`src/rtl/wb_regfile.sv`:
```
// Write-back register file: 8x16 regs, two bypassed combinational read ports, per-register pending-write scoreboard.
// Commit, scoreboard and retire counter update on the clock edge; no backpressure taken, ID stalls on rs_busy/rt_busy.
module wb_regfile #(
  parameter int DATA_W = 16,
  parameter int REG_N  = 8
) (
  input  logic              clock,
  input  logic              reset,
  input  logic              sw1_in,
  input  logic              sw5_in,
  input  logic              sw7_in,
  input  logic              writeOrder_in,
  input  logic [2:0]        wb_addr,
  input  logic [DATA_W-1:0] alu_result,
  input  logic [DATA_W-1:0] load_data,
  input  logic [DATA_W-1:0] link_pc,
  input  logic [DATA_W-1:0] imm,
  input  logic              issue_valid,
  input  logic              issue_writes,
  input  logic [2:0]        issue_dest,
  input  logic [2:0]        rs_addr,
  input  logic [2:0]        rt_addr,
  output logic [DATA_W-1:0] rs_data,
  output logic [DATA_W-1:0] rt_data,
  output logic              rs_busy,
  output logic              rt_busy,
  output logic [15:0]       retire_count,
  output logic              sb_overflow
);

  logic [DATA_W-1:0] regs     [REG_N];
  logic [1:0]        pend     [REG_N];
  logic [1:0]        pend_nxt [REG_N];
  logic [REG_N-1:0]  inc_v;
  logic [REG_N-1:0]  dec_v;
  logic              ovf_set;
  logic [DATA_W-1:0] wb_dat;
  logic              rs_byp;
  logic              rt_byp;

  always_comb begin
    wb_dat = alu_result;
    if (sw7_in)      wb_dat = imm;
    else if (sw5_in) wb_dat = link_pc;
    else if (sw1_in) wb_dat = load_data;
  end

  assign rs_byp  = writeOrder_in && (wb_addr == rs_addr);
  assign rt_byp  = writeOrder_in && (wb_addr == rt_addr);
  assign rs_data = rs_byp ? wb_dat : regs[rs_addr];
  assign rt_data = rt_byp ? wb_dat : regs[rt_addr];
  // A single outstanding write that commits this cycle is satisfied by the bypass.
  assign rs_busy = (pend[rs_addr] != 2'd0) && !(rs_byp && (pend[rs_addr] == 2'd1));
  assign rt_busy = (pend[rt_addr] != 2'd0) && !(rt_byp && (pend[rt_addr] == 2'd1));

  always_comb begin
    inc_v = '0;
    dec_v = '0;
    for (int i = 0; i < REG_N; i++) begin
      inc_v[i] = issue_valid && issue_writes && (issue_dest == 3'(i));
      dec_v[i] = writeOrder_in && (wb_addr == 3'(i));
    end
  end

  always_comb begin
    pend_nxt = pend;
    ovf_set  = 1'b0;
    for (int i = 0; i < REG_N; i++) begin
      if (inc_v[i] && !dec_v[i]) begin
        if (pend[i] == 2'd3) ovf_set = 1'b1;
        else                 pend_nxt[i] = pend[i] + 2'd1;
      end else if (dec_v[i] && !inc_v[i] && (pend[i] != 2'd0)) begin
        pend_nxt[i] = pend[i] - 2'd1;
      end
    end
  end

  always_ff @(posedge clock or negedge reset) begin
    if (!reset) begin
      for (int i = 0; i < REG_N; i++) begin
        regs[i] <= '0;
        pend[i] <= 2'd0;
      end
      retire_count <= 16'd0;
      sb_overflow  <= 1'b0;
    end else begin
      if (writeOrder_in) begin
        regs[wb_addr] <= wb_dat;
        retire_count  <= retire_count + 16'd1;
      end
      pend        <= pend_nxt;
      sb_overflow <= sb_overflow | ovf_set;
    end
  end

endmodule

```
`config.mk`:
```
export PLATFORM = ihp-sg13g2
export DESIGN_NAME = wb_regfile
export DESIGN_NICKNAME = d
export VERILOG_FILES = /design/src/rtl/wb_regfile.sv
export SDC_FILE = /design/constraint.sdc
export NUM_CORES = 1
export LEC_CHECK = 0
export BUFFER_PORTS_ARGS = -buffer_cell sg13g2_buf_4
export CORE_ASPECT_RATIO = 1.4
export CORE_MARGIN = 20
export CORE_UTILIZATION = 25
export DETAILED_ROUTE_END_ITERATION = 10
export GPL_ROUTABILITY_DRIVEN = 0
export SYNTH_ARGS = -nofsm -noshare
export SYNTH_HDL_FRONTEND = slang
export SYNTH_SLANG_ARGS = --single-unit
```
`constraint.sdc`:
```
create_clock -name clock -period 1.65 [get_ports clock]
set_clock_uncertainty 0.2 [all_clocks]
set_input_delay 0.0825 -clock clock [delete_from_list [all_inputs] [get_ports clock]]
set_output_delay 0.0825 -clock clock [all_outputs]
set_load 0.1 [all_outputs]
```
## Yosys cells after proc, flatten, opt, wreduce, memory -nomap -nowiden

Index checks and enable logic that the tools add are counted.

| operators by class | value |
|---|---|
| equality and inequality tests | 34 |
| bitwise logic cells | 4 |
| reduce and logical (&&, ||, !) cells | 94 |
| multiplexer cells | 60 |
| add/sub/neg operators | 17 |
| magnitude comparators | 4 |

Operator list:

| kind | count |
|---|---|
| $mux 16 | 10 |
| $bwmux 128 | 1 |
| $bmux 16 s3 | 2 |
| $mux 2 | 28 |
| $demux 16 s3 | 1 |
| $logic_and 1x1->1 | 48 |
| $reduce_bool 2->1 | 18 |
| $eq 3x3->1 const B | 8 |
| $logic_not 1->1 | 18 |
| $add 16x1->16 const B | 1 |
| $add 2x1->2 const B | 8 |
| $eq 2x2->1 const B | 8 |
| $mux 1 | 16 |
| $ne 2x2->1 const B | 8 |
| $reduce_and 2->1 | 8 |
| $sub 2x1->2 const B | 8 |
| $bmux 2 s3 | 2 |
| $eq 3x2->1 const B | 4 |
| $ge 4x4->1 const B | 3 |
| $not 3->4 | 3 |
| $eq 3x1->1 const B | 2 |
| $eq 3x3->1 | 2 |
| $logic_not 3->1 | 2 |
| $eq 2x1->1 const B | 2 |
| other kinds (2) | 2 |

| word-level totals | value |
|---|---|
| flip-flop bits (word level) | 161 |
| logic and storage cells | 231 |

## Logic depth before layout (Yosys ltp)

Gate-level depths: netlist of run 1.

| logic depth | value |
|---|---|
| word-level depth | 20 |
| gate-level depth with buffers | 8 |
| depth with buffers taken out | 5 |

## Worst setup path before layout of run 1

Ideal clock, no wire load.

| timing | value |
|---|---|
| kind | input port to output port |
| start point | in rs_addr[2] |
| end point | out rs_busy |
| cell stages on the path | 5 |
| buffers on the path | 2 |
| arrival time | 1660 ps |
| required time | 1367 ps |
| slack | -293 ps |
| cells stage by stage | buf_4 > buf_4 > mux4_1 > and3_1 > nor3_1 |

| between the ends | value |
|---|---|
| cells in the longest elaborated chain, start to end | 8 |

Ends and longest elaborated chain:

| element | RTL line | text |
|---|---|---|
| start, declared | 21 | `input logic [2:0] rs_addr,` |
| $not 3->4 (implied by the code) | 53 | `assign rs_busy = (pend[rs_addr] != 2'd0) && !(rs_byp && (pend[rs_addr] == 2'd1));` |
| $bmux 2 s3 | 53 |  |
| $mux 2 (implied by the code) (2 in a row) | 53 |  |
| $eq 2x1->1 | 53 |  |
| $logic_and 1x1->1 | 53 |  |
| $logic_not 1->1 | 53 |  |
| $logic_and 1x1->1 (*) | 53 |  |
| end, declared | 25 | `output logic rs_busy,` |

Mark *: on every way between the ends. The rest lies on a longest branch, timed or not. The select of a mux whose other input is x is not followed.

==> results of run 1 <==
[worst paths after layout]
check                                       from               end  cells past startpoint  slack (ns)
worst max-delay path               writeOrder_in         regs[118]                      7        0.08
worst min-delay path                  wb_addr[0]          regs[95]                      4       0.009
worst max register to register   retire_count[0]  retire_count[11]                      5        0.32
worst min register to register  retire_count[15]  retire_count[15]                      1        0.08
max in group asynchronous                  reset          regs[58]                      4        0.49
min in group asynchronous                  reset          pend[12]                      3        0.36
[where the power goes]
group          switching [mW]  total, mW  internal [mW]
logic                    2.05       3.39           1.33
clock network            1.55       5.85           4.30
registers               0.489       6.80           6.31
total                    4.09       16.0           11.9
[critical path, delay by kind of cell]
family	cells	cell delay [ns]
AOI/OAI and AO/OA	1	0.14
buffers and inverters	4	0.93
and+or+nand+nor	2	0.36
[what timing repair did]
| item | CTS | global route |
|---|---|---|
| gates resized for setup | 0 | 3 |
| setup endpoints to repair | 0 | 9 |
| endpoints found under the hold margin | 40 | 0 |
| hold buffers | 10 | 0 |
[per-layer routing]
layer | track usage, % | vias to the layer above | share of wire (%)
Metal4 | 0 | 0 | 1.2
Metal3 | 9.75 | 102 | 49
Metal1 | - | 4061 | -
Metal5 | 0 | - | 0
Metal2 | 13.2 | 3676 | 50
[final cells by class]
type                       instances  area [sq um]
fill                            4336         46100
multi-input combinational        678          8490
sequential                       161          7890
timing repair buffer             294          3370
clock buffer                      49          2220
inverter                          12          65.3
clock inverter                     1          5.44
[flip-flops by register name, indices dropped and copies added (netlist names)]
| signal | cells |
|---|---|
| retire_count | 16 |
| pend | 16 |
| sb_overflow | 1 |
| regs | 128 |
[kinds of logic (layout without fill, tap and decap cells)]
logic type / Yosys count / count (layout) / synth area share (%)
AOI/OAI and AO/OA: 223 / 223 / 11.7
and+or+nand+nor: 311 / 311 / 14.4
muxes: 122 / 122 / 20.6
xor gates and xnor gates: 22 / 22 / 1.83
buffers and inverters: 112 / 356 / 6.25
DFF: 161 / 161 / 45.2
[cell usage in the layout, fill, tap and decap left out, types with 3 or more instances in the layout]
master | Yosys | final
dfrbpq_1 | 161 | 161
buf_4 | 17 | 137
o21ai_1 | 122 | 122
buf_1 | 38 | 111
nand2_1 | 108 | 108
nor2_1 | 98 | 95
a21oi_1 | 94 | 94
mux4_1 | 69 | 69
mux2_1 | 53 | 53
buf_16 | 1 | 49
buf_2 | 40 | 30
nor2b_1 | 22 | 22
nor3_1 | 22 | 21
xnor2_1 | 19 | 19
inv_1 | 12 | 13
and2_1 | 11 | 11
nand4_1 | 10 | 10
nand3_1 | 10 | 10
dlygate4sd3_1 | 0 | 10
nand2b_1 | 8 | 8
or2_1 | 6 | 6
buf_8 | 4 | 6
nand3b_1 | 5 | 5
nor2_2 | 1 | 4
a22oi_1 | 4 | 4
or3_1 | 3 | 3
xor2_1 | 3 | 3
[stage by stage]
step                      power (mW)  std cells  instance area [sq um]  hold WS [ns]  setup slack [ns]
after floorplan                 9.16        951                  17500       -0.0205           -0.0135
after global placement          10.1       1135                  19600        0.0587             0.111
after detailed placement        10.2       1135                  19600        0.0613             0.118
after CTS                       16.1       1195                  22000        0.0169           0.00442
after global routing            16.6       1195                  22000        0.0283           0.00137
final                           16.0       1195                  22000       0.00861            0.0789
==> impl_metrics.yaml, run 1 <==
route:
  antenna_left: 0
  vias_per_cell: 6.56
  wl_per_cell_um: 33.2
  wirelength_metal2_um: 19700
  drtPass1Iterations: 4
  vias: 7839
  wl_metal3_um: 19400
  wl_metal4_um: 495
  first_iter_violations: 500
  drt-total-wl_um: 39600
  drc: 0
finish:
  drive_gt1_share_pct: 19.2
  diodes: 0
  fin_util_pct: 32.3
  nets: 1280
  syn2layout_area_growth_pct: 26.3
cts:
  cts_setup_buffers: 0
  cts_htree_levels: 5
  cts_sinks: 161
  insertion_delay_ns: 0.29
  cts_tree: "done"
  cts_buffers: 49
  cts_root_buffer: "buf_16"
  clock_path_buffers: 3
  clkSlewWorstSetupHoldPaths_ns: 0.02
timing:
  period_minus_slack_ns: 1.57
  hold_viol_final: 0
  finalSetupTns_ns: 0
  worst_pin_slew_ns: 0.337
  slew_headroom_pct: 86.6
  drv_fanout: 1
  setup_viol: 0
  rsz0062_at_grt: "no"
  slew_viol_final: 0
  finalCritPeriodShare_pct: 95.2
  fmax_mhz: 637
logic_synthesis:
  yosysWarnings: 1
  mappedNetlistNets: 1035
  synth_top_area_share_pct: 45.2
  syn_area_sq_mm: 0.0175
  yosysSeqAreaShare_pct: 45.2
  synth_top_area_cell: "dfrbpq_1"
  syn_avg_cell_area_sq_um: 18.4
  synth_commonest_cells: "dfrbpq_1, o21ai_1, nand2_1"
  syn_inst: 951
  ys_dominant_reg_cell: "dfrbpq_1"
  synth.most_common_cell: "dfrbpq_1"
  ys_seq_elements: 161
  synth.area.top_cells: "dfrbpq_1, mux4_1, o21ai_1"
  yosysUniqueCellTypes: 33
global_route:
  antenna_found_initial: 0
  first_global_vias: 8180
  grt_pass1_wl_um: 60400
  grt_overflow: 0
  grt_max_degree: 17
  grt_usage_pct: 5.66
run:
  timing.max_cap.violations: 0
run_status:
  status: "finished, violations left"
  violations: "fanout limit"
die:
  io_pins: 135
  nWellTaps: 0
  initial_core_util_pct: 25.6
  core-area_sq_mm: 0.0682
  dieArea_sq_mm: 0.0928
  die_height_um: 353
  std_cell_rows: 81
  die_w_um: 263
power:
  total_leakage_power_nw: 3070
  p_per_area_mw_per_mm2: 728
  max-vdd-ir-drop_mv: 7.99
worst_setup_path:
  path_class: "input pin to register"
  critPathLaunchType: "input pin"
  end_kind: "register"
  worstPathArrival_ns: 1.52
  cp_cell_sequence: "buf_4 -> dlygate4sd3_1 -> nand2b_2 -> nand2b_1 -> buf_2 -> buf_1 -> o21ai_1"
  critPathMaxFanout: 8
  slowest_delay_ns: 0.47
  cp_slowest_cell: "dlygate4sd3_1"
  crit_required_ns: 1.59
worst_hold_path:
  hold_path_class: "input pin to register"
placement:
  hpwlAfterDp_um: 30700
  portBuffers: 134
Note: power is estimated with default switching activity, not from simulation.
==> run 2, diff against run 1 <==
--- a/config.mk
+++ b/config.mk
@@ -9,6 +9,7 @@
 export CORE_ASPECT_RATIO = 1.4
 export CORE_MARGIN = 20
 export CORE_UTILIZATION = 25
+export CTS_BUF_LIST = sg13g2_buf_4 sg13g2_buf_8
 export DETAILED_ROUTE_END_ITERATION = 10
 export GPL_ROUTABILITY_DRIVEN = 0
 export SYNTH_ARGS = -nofsm -noshare
==> run 2 against run 1 <==
The run still ends with fanout limit unresolved. Sequential share of layout area increased by 1.8 points. Combinational power about the same. First-iteration DRC count fell by 16%. Via count decreased by 0.96%. Die area unchanged. Cell count unchanged. Setup slack gained 0.014 ns. Count of clock-buffer cells in the layout did not move. Routed wire length shrank 0.80%. Critical path type unchanged.
==> impl_metrics.yaml, run 2 (synthesis results as in run 1) <==
finish:
  register_area_sq_mm: 0.00789
  diodes: 0
  fin_cells: 1195
  final_common_cell: "dfrbpq_1"
  nets: 1280
  largest_reg_flops: 128
  multi_input_area_sq_mm: 0.00848
  fillers: 4431
  regMostFlops: "regs"
  reg_top3: "regs: 128 flops, pend: 16 flops, retire_count: 16 flops"
  mostFrequentLayoutCells: "dfrbpq_1, buf_4, o21ai_1, buf_1, nand2_1"
  drive_gt1_share_pct: 19.0
  syn2layout_area_growth_pct: 20.2
power:
  max-vdd-ir-drop_mv: 6.94
  pwr-share-seq_pct: 50.1
  intPower_mw: 9.82
  power.share.clock_pct: 24.9
  combPwrFrac_pct: 25.0
  total_power_mw: 13.6
  switching_share_pct: 27.6
  p_per_area_mw_per_mm2: 646
  switching_power_mw: 3.73
  total_leakage_power_nw: 3100
timing:
  rsz0062_at_grt: "no"
  slew_headroom_pct: 86.4
  drv_fanout: 1
  setup_viol: 0
  finalCritPeriodShare_pct: 94.4
  worst_pin_slew_ns: 0.341
  slew_viol_final: 0
  fmax_mhz: 642
  period_minus_slack_ns: 1.56
  fin_ws_ns: 0.0926
  hold_viol_final: 0
run:
  timing.max_cap.violations: 0
cts:
  cts_buffers: 49
  cts_htree_levels: 5
  cts_sinks: 161
  insertion_delay_ns: 0.31
  cts_root_buffer: "buf_8"
  clkSlewWorstSetupHoldPaths_ns: 0.03
  cts_tree: "done"
  clock_path_buffers: 3
worst_setup_path:
  path_class: "input pin to register"
  r2r_end: "retire_count[11]"
  worstPathArrival_ns: 1.54
  startpoint: "writeOrder_in"
  reg2reg_from: "retire_count[0]"
  end_kind: "register"
  ff2ff_path_depth: 5
  crit_top_cell: "nor2_1"
  critPathLaunchType: "input pin"
  slowest_delay_ns: 0.47
  crit_required_ns: 1.63
  cp_cell_sequence: "buf_4 -> dlygate4sd3_1 -> nand2b_2 -> nor2_1 -> buf_8 -> buf_1 -> nor2_1 -> a21oi_1"
  cp_slowest_cell: "dlygate4sd3_1"
  reg2reg_setup_slack_ns: 0.32
  crit_path_end: "regs[84]"
  critPathMaxFanout: 8
global_route:
  antenna_found_initial: 0
  busiest_layer: "Metal2"
  grt_overflow: 0
  metal3_usage_pct: 9.76
  metal2_usage_pct: 13.1
  first_global_vias: 8165
  grt_usage_pct: 5.64
  use_metal4_pct: 0.0563
  grt_max_degree: 17
  grt_pass1_wl_um: 60000
die:
  dieArea_sq_mm: 0.0928
  nWellTaps: 0
  io_pins: 135
  die_height_um: 353
  die_w_um: 263
  core-area_sq_mm: 0.0682
  initial_core_util_pct: 25.6
  std_cell_rows: 81
run_status:
  violations: "fanout limit"
  status: "finished, violations left"
placement:
  hpwlAfterDp_um: 30700
  portBuffers: 134
  dp_cells: 1135
  place_ws_ns: 0.118
route:
  drtPass1Iterations: 4
  first_iter_violations: 422
  wl_metal3_um: 19300
  wirelength_metal2_um: 19300
  antenna_left: 0
  vias_per_cell: 6.50
  wl_per_cell_um: 32.9
  drc: 0
  vias: 7764
  drt-total-wl_um: 39300
  wl_metal4_um: 672
worst_hold_path:
  hold_path_class: "input pin to register"
run 2: changes by cell type in the layout (fill, tap and decap cells not counted):
cell	change
buf_8	+50
buf_4	-1
nor2_1	+2
nor2_2	-2
buf_16	-49
run 2: worst min-delay path by stage:
stage	start	to	slack, ns	cells past startpoint
floorplan	reset	pend[0]	-0.02	0
global placement	writeOrder_in	retire_count[0]	0.06	2
detailed placement	writeOrder_in	retire_count[0]	0.06	2
CTS	imm[8]	regs[88]	0.002	4
global route	link_pc[15]	regs[63]	0.01	6
finish	link_pc[15]	regs[63]	0.02	6
run 2: power by group through the flow:
stage	clock network, mW	registers (mW)	logic (mW)
2_1_floorplan	0	6.90	2.26
3_3_place_gp	0	6.80	3.33
3_5_place_dp	0	6.83	3.38
4_1_cts	3.40	6.79	3.41
5_1_grt	3.58	6.87	3.63
6_report	3.38	6.79	3.38
run 2: critical path: cells and delay by family:
| family | cells | cell delay [ns] |
|---|---|---|
| simple gates | 3 | 0.48 |
| compound gates | 1 | 0.07 |
| buf+inv | 4 | 0.89 |
run 2: final cells by class:
class	instances	area share, %
repair buffers	294	16.1
inverters	12	0.311
clock buffers	49	5.51
flip-flops and latches	161	37.6
multi-input cells	678	40.4
clock inverters	1	0.0259
run 2: layer usage:
| metal | vias up | part of all wire [%] |
|---|---|---|
| Metal4 | 0 | 1.7 |
| Metal1 | 4059 | - |
| Metal5 | - | 0 |
| Metal2 | 3611 | 49 |
| Metal3 | 94 | 49 |
run 2: timing repair:
action | in CTS | in global routing
hold buffers | 10 | 0
endpoints found under the hold margin | 45 | 0
setup endpoints to repair | 0 | 7
resized for setup | 0 | 2
setup buffers | 0 | 0
run 2: stage by stage:
step | area, sq um | setup TNS (ns) | util [%] | hold WS [ns]
CTS | 21000 | 0 | 30.7 | 0.00165
finish | 21000 | 0 | 30.8 | 0.0185
detailed placement | 19600 | 0 | 28.8 | 0.0613
floorplan | 17500 | -0.0207 | - | -0.0205
global placement | 19600 | 0 | 28.8 | 0.0587
global route | 21000 | 0 | 30.8 | 0.0128
==> run 3, diff against run 2 <==
--- a/config.mk
+++ b/config.mk
@@ -5,6 +5,7 @@
 export SDC_FILE = /design/constraint.sdc
 export NUM_CORES = 1
 export LEC_CHECK = 0
+export ABC_AREA = 1
 export BUFFER_PORTS_ARGS = -buffer_cell sg13g2_buf_4
 export CORE_ASPECT_RATIO = 1.4
 export CORE_MARGIN = 20
==> run 3 against run 2 <==
The run still ends with fanout limit unresolved. Cell count is 35% higher. Combinational power shrank 2%. Global-route usage rose by 1.1 points.
==> impl_metrics.yaml, run 3 <==
run_status:
  status: "finished, violations left"
  violations: "fanout limit"
timing:
  slew_viol_final: 0
  rsz0062_at_grt: "no"
  slew_headroom_pct: 83.3
  fmax_mhz: 645
  hold_viol_final: 0
  setup_viol: 0
  drv_fanout: 1
  worst_pin_slew_ns: 0.418
  period_minus_slack_ns: 1.55
  finalCritPeriodShare_pct: 93.9
finish:
  regMostFlops: "regs"
  register_area_sq_mm: 0.00790
  diodes: 0
  drive_gt1_share_pct: 16.1
  reg_top3: "regs: 128 flops, pend: 16 flops, retire_count: 16 flops"
  largest_reg_flops: 128
  final_common_cell: "o21ai_1"
  multi_input_area_sq_mm: 0.00837
  fillers: 4665
  nets: 1696
  syn2layout_area_growth_pct: 24.1
  mostFrequentLayoutCells: "o21ai_1, a21oi_1, buf_1, dfrbpq_1, buf_4"
  fin_util_pct: 31.6
cts:
  insertion_delay_ns: 0.31
  clkSlewWorstSetupHoldPaths_ns: 0.03
  cts_root_buffer: "buf_8"
  cts_htree_levels: 5
  clock_path_buffers: 3
  cts_sinks: 161
  cts_buffers: 49
  cts_tree: "done"
logic_synthesis:
  mappedNetlistNets: 1402
  yosysWarnings: 1
  ys_seq_elements: 161
  syn_area_sq_mm: 0.0178
  synth_commonest_cells: "o21ai_1, a21oi_1, dfrbpq_1"
  syn_avg_cell_area_sq_um: 13.5
  synth.area.top_cells: "dfrbpq_1, o21ai_1, a21oi_1"
  ys_dominant_reg_cell: "dfrbpq_1"
  syn_inst: 1318
  synth.most_common_cell: "o21ai_1"
  yosysSeqAreaShare_pct: 44.4
  synth_top_area_cell: "dfrbpq_1"
  yosysUniqueCellTypes: 29
  synth_top_area_share_pct: 44.4
worst_hold_path:
  hp-start: "wb_addr[1]"
  hold_path_class: "input pin to register"
  hold_depth: 5
run:
  timing.max_cap.violations: 0
route:
  drt-total-wl_um: 48700
  antenna_left: 0
  vias_per_cell: 6.49
  wl_per_cell_um: 30.2
  wl_metal4_um: 3010
  wirelength_metal2_um: 24800
  drc: 0
  vias: 10500
  highest_layer: "Metal5"
  wl_metal3_um: 20700
  first_iter_violations: 811
  drtPass1Iterations: 5
worst_setup_path:
  crit_top_cell: "nand2_2"
  startpoint: "writeOrder_in"
  critPathMaxFanout: 7
  crit_required_ns: 1.63
  reg2reg_from: "retire_count[2]"
  path_class: "input pin to register"
  critPathLaunchType: "input pin"
  cp_num_buf_inv: 2
  end_kind: "register"
  cp_cell_sequence: "buf_4 -> dlygate4sd3_1 -> nand3_1 -> nor2_2 -> nand2_2 -> nor2b_2 -> nand2_2 -> nor2b_2 -> nand2_2 -> nor2_2 -> nand2_2 -> nor2b_2 -> nand2_2 -> xnor2_1"
  worstPathArrival_ns: 1.53
  slowest_delay_ns: 0.40
  ff2ff_path_depth: 9
  critical_path.top_delay_family: "simple AND/OR/NAND/NOR gates"
  worst-path-stages: 14
  cp_slowest_cell: "dlygate4sd3_1"
die:
  nWellTaps: 0
  std_cell_rows: 82
  core-area_sq_mm: 0.0696
  initial_core_util_pct: 25.5
  io_pins: 135
  die_height_um: 355
  dieArea_sq_mm: 0.0942
  die_w_um: 265
power:
  max-vdd-ir-drop_mv: 18.8
  total_power_mw: 13.7
  switching_power_mw: 4.00
  pwr-share-seq_pct: 50.6
  intPower_mw: 9.73
  combPwrFrac_pct: 24.2
  switching_share_pct: 29.2
  p_per_area_mw_per_mm2: 624
  power.share.clock_pct: 25.3
  total_leakage_power_nw: 3100
placement:
  hpwlAfterDp_um: 38700
  portBuffers: 134
global_route:
  grt_overflow: 0
  first_global_vias: 10400
  grt_usage_pct: 6.74
  grt_max_degree: 17
  grt_pass1_wl_um: 73300
  antenna_found_initial: 0
run 3: area by class of cell:
cell class / count / area share, %
clock buffer: 49 / 5.25
clock inverter: 2 / 0.0494
inverter: 99 / 2.60
multi-input combinational: 936 / 38.0
sequential: 161 / 35.8
timing repair buffer: 365 / 18.3
run 3: power by group through the flow:
stage	sequential, mW	clock, mW	combinational (mW)
2_1_floorplan	7.13	0	1.93
3_3_place_gp	6.96	0	3.19
3_5_place_dp	6.97	0	3.25
4_1_cts	6.94	3.50	3.30
5_1_grt	7.02	3.67	3.61
6_report	6.94	3.47	3.32
run 3: tightest hold or removal path, stage by stage:
cell and delay [ns]:
buf_4 0.08, nand4_1 0.09, nand2b_1 0.10, xnor2_1 0.09, a21oi_1 0.05
run 3: timing repair:
item | CTS | global route
resized for setup | 0 | 12
hold buffers | 12 | 0
setup buffers | 0 | 3
endpoints found under the hold margin | 30 | 0
endpoints found under the setup margin | 0 | 15
run 3: routing by layer:
layer   vias up  GRT usage (%)
Metal1     5200              -
Metal4       10          0.664
Metal3      422           10.4
Metal5        -              0
Metal2     4830           16.5
run 3: per-stage QoR:
stage	area (sq um)	setup slack [ns]	hold WS, ns	instances	setup TNS [ns]
floorplan	18000	-0.0549	-0.0205	1318	-0.0835
global placement	20600	0.0305	0.0794	1546	0
detailed placement	20600	0.0604	0.0832	1546	0
CTS	21900	0.0271	0.00427	1609	0
global route	22000	0.00603	0.0516	1612	0
finish	22000	0.100	0.0308	1612	0
run 3: path summary, 6_finish.rpt:
kind	to	slack (ns)
worst max-delay path	retire_count[12]	0.10
worst min-delay path	pend[11]	0.03
worst max register to register	retire_count[15]	0.14
worst min register to register	regs[78]	0.09
max in group asynchronous	regs[25]	0.50
min in group asynchronous	regs[47]	0.36
run 3: cell families (layout without fill, tap and decap cells):
kind of cell,Yosys count,in the layout,share of synthesized area [%]
simple gates,368,368,17.1
flops,161,161,44.4
compound gates,540,540,27.7
xor+xnor,28,28,2.29
buf+inv,221,515,8.51
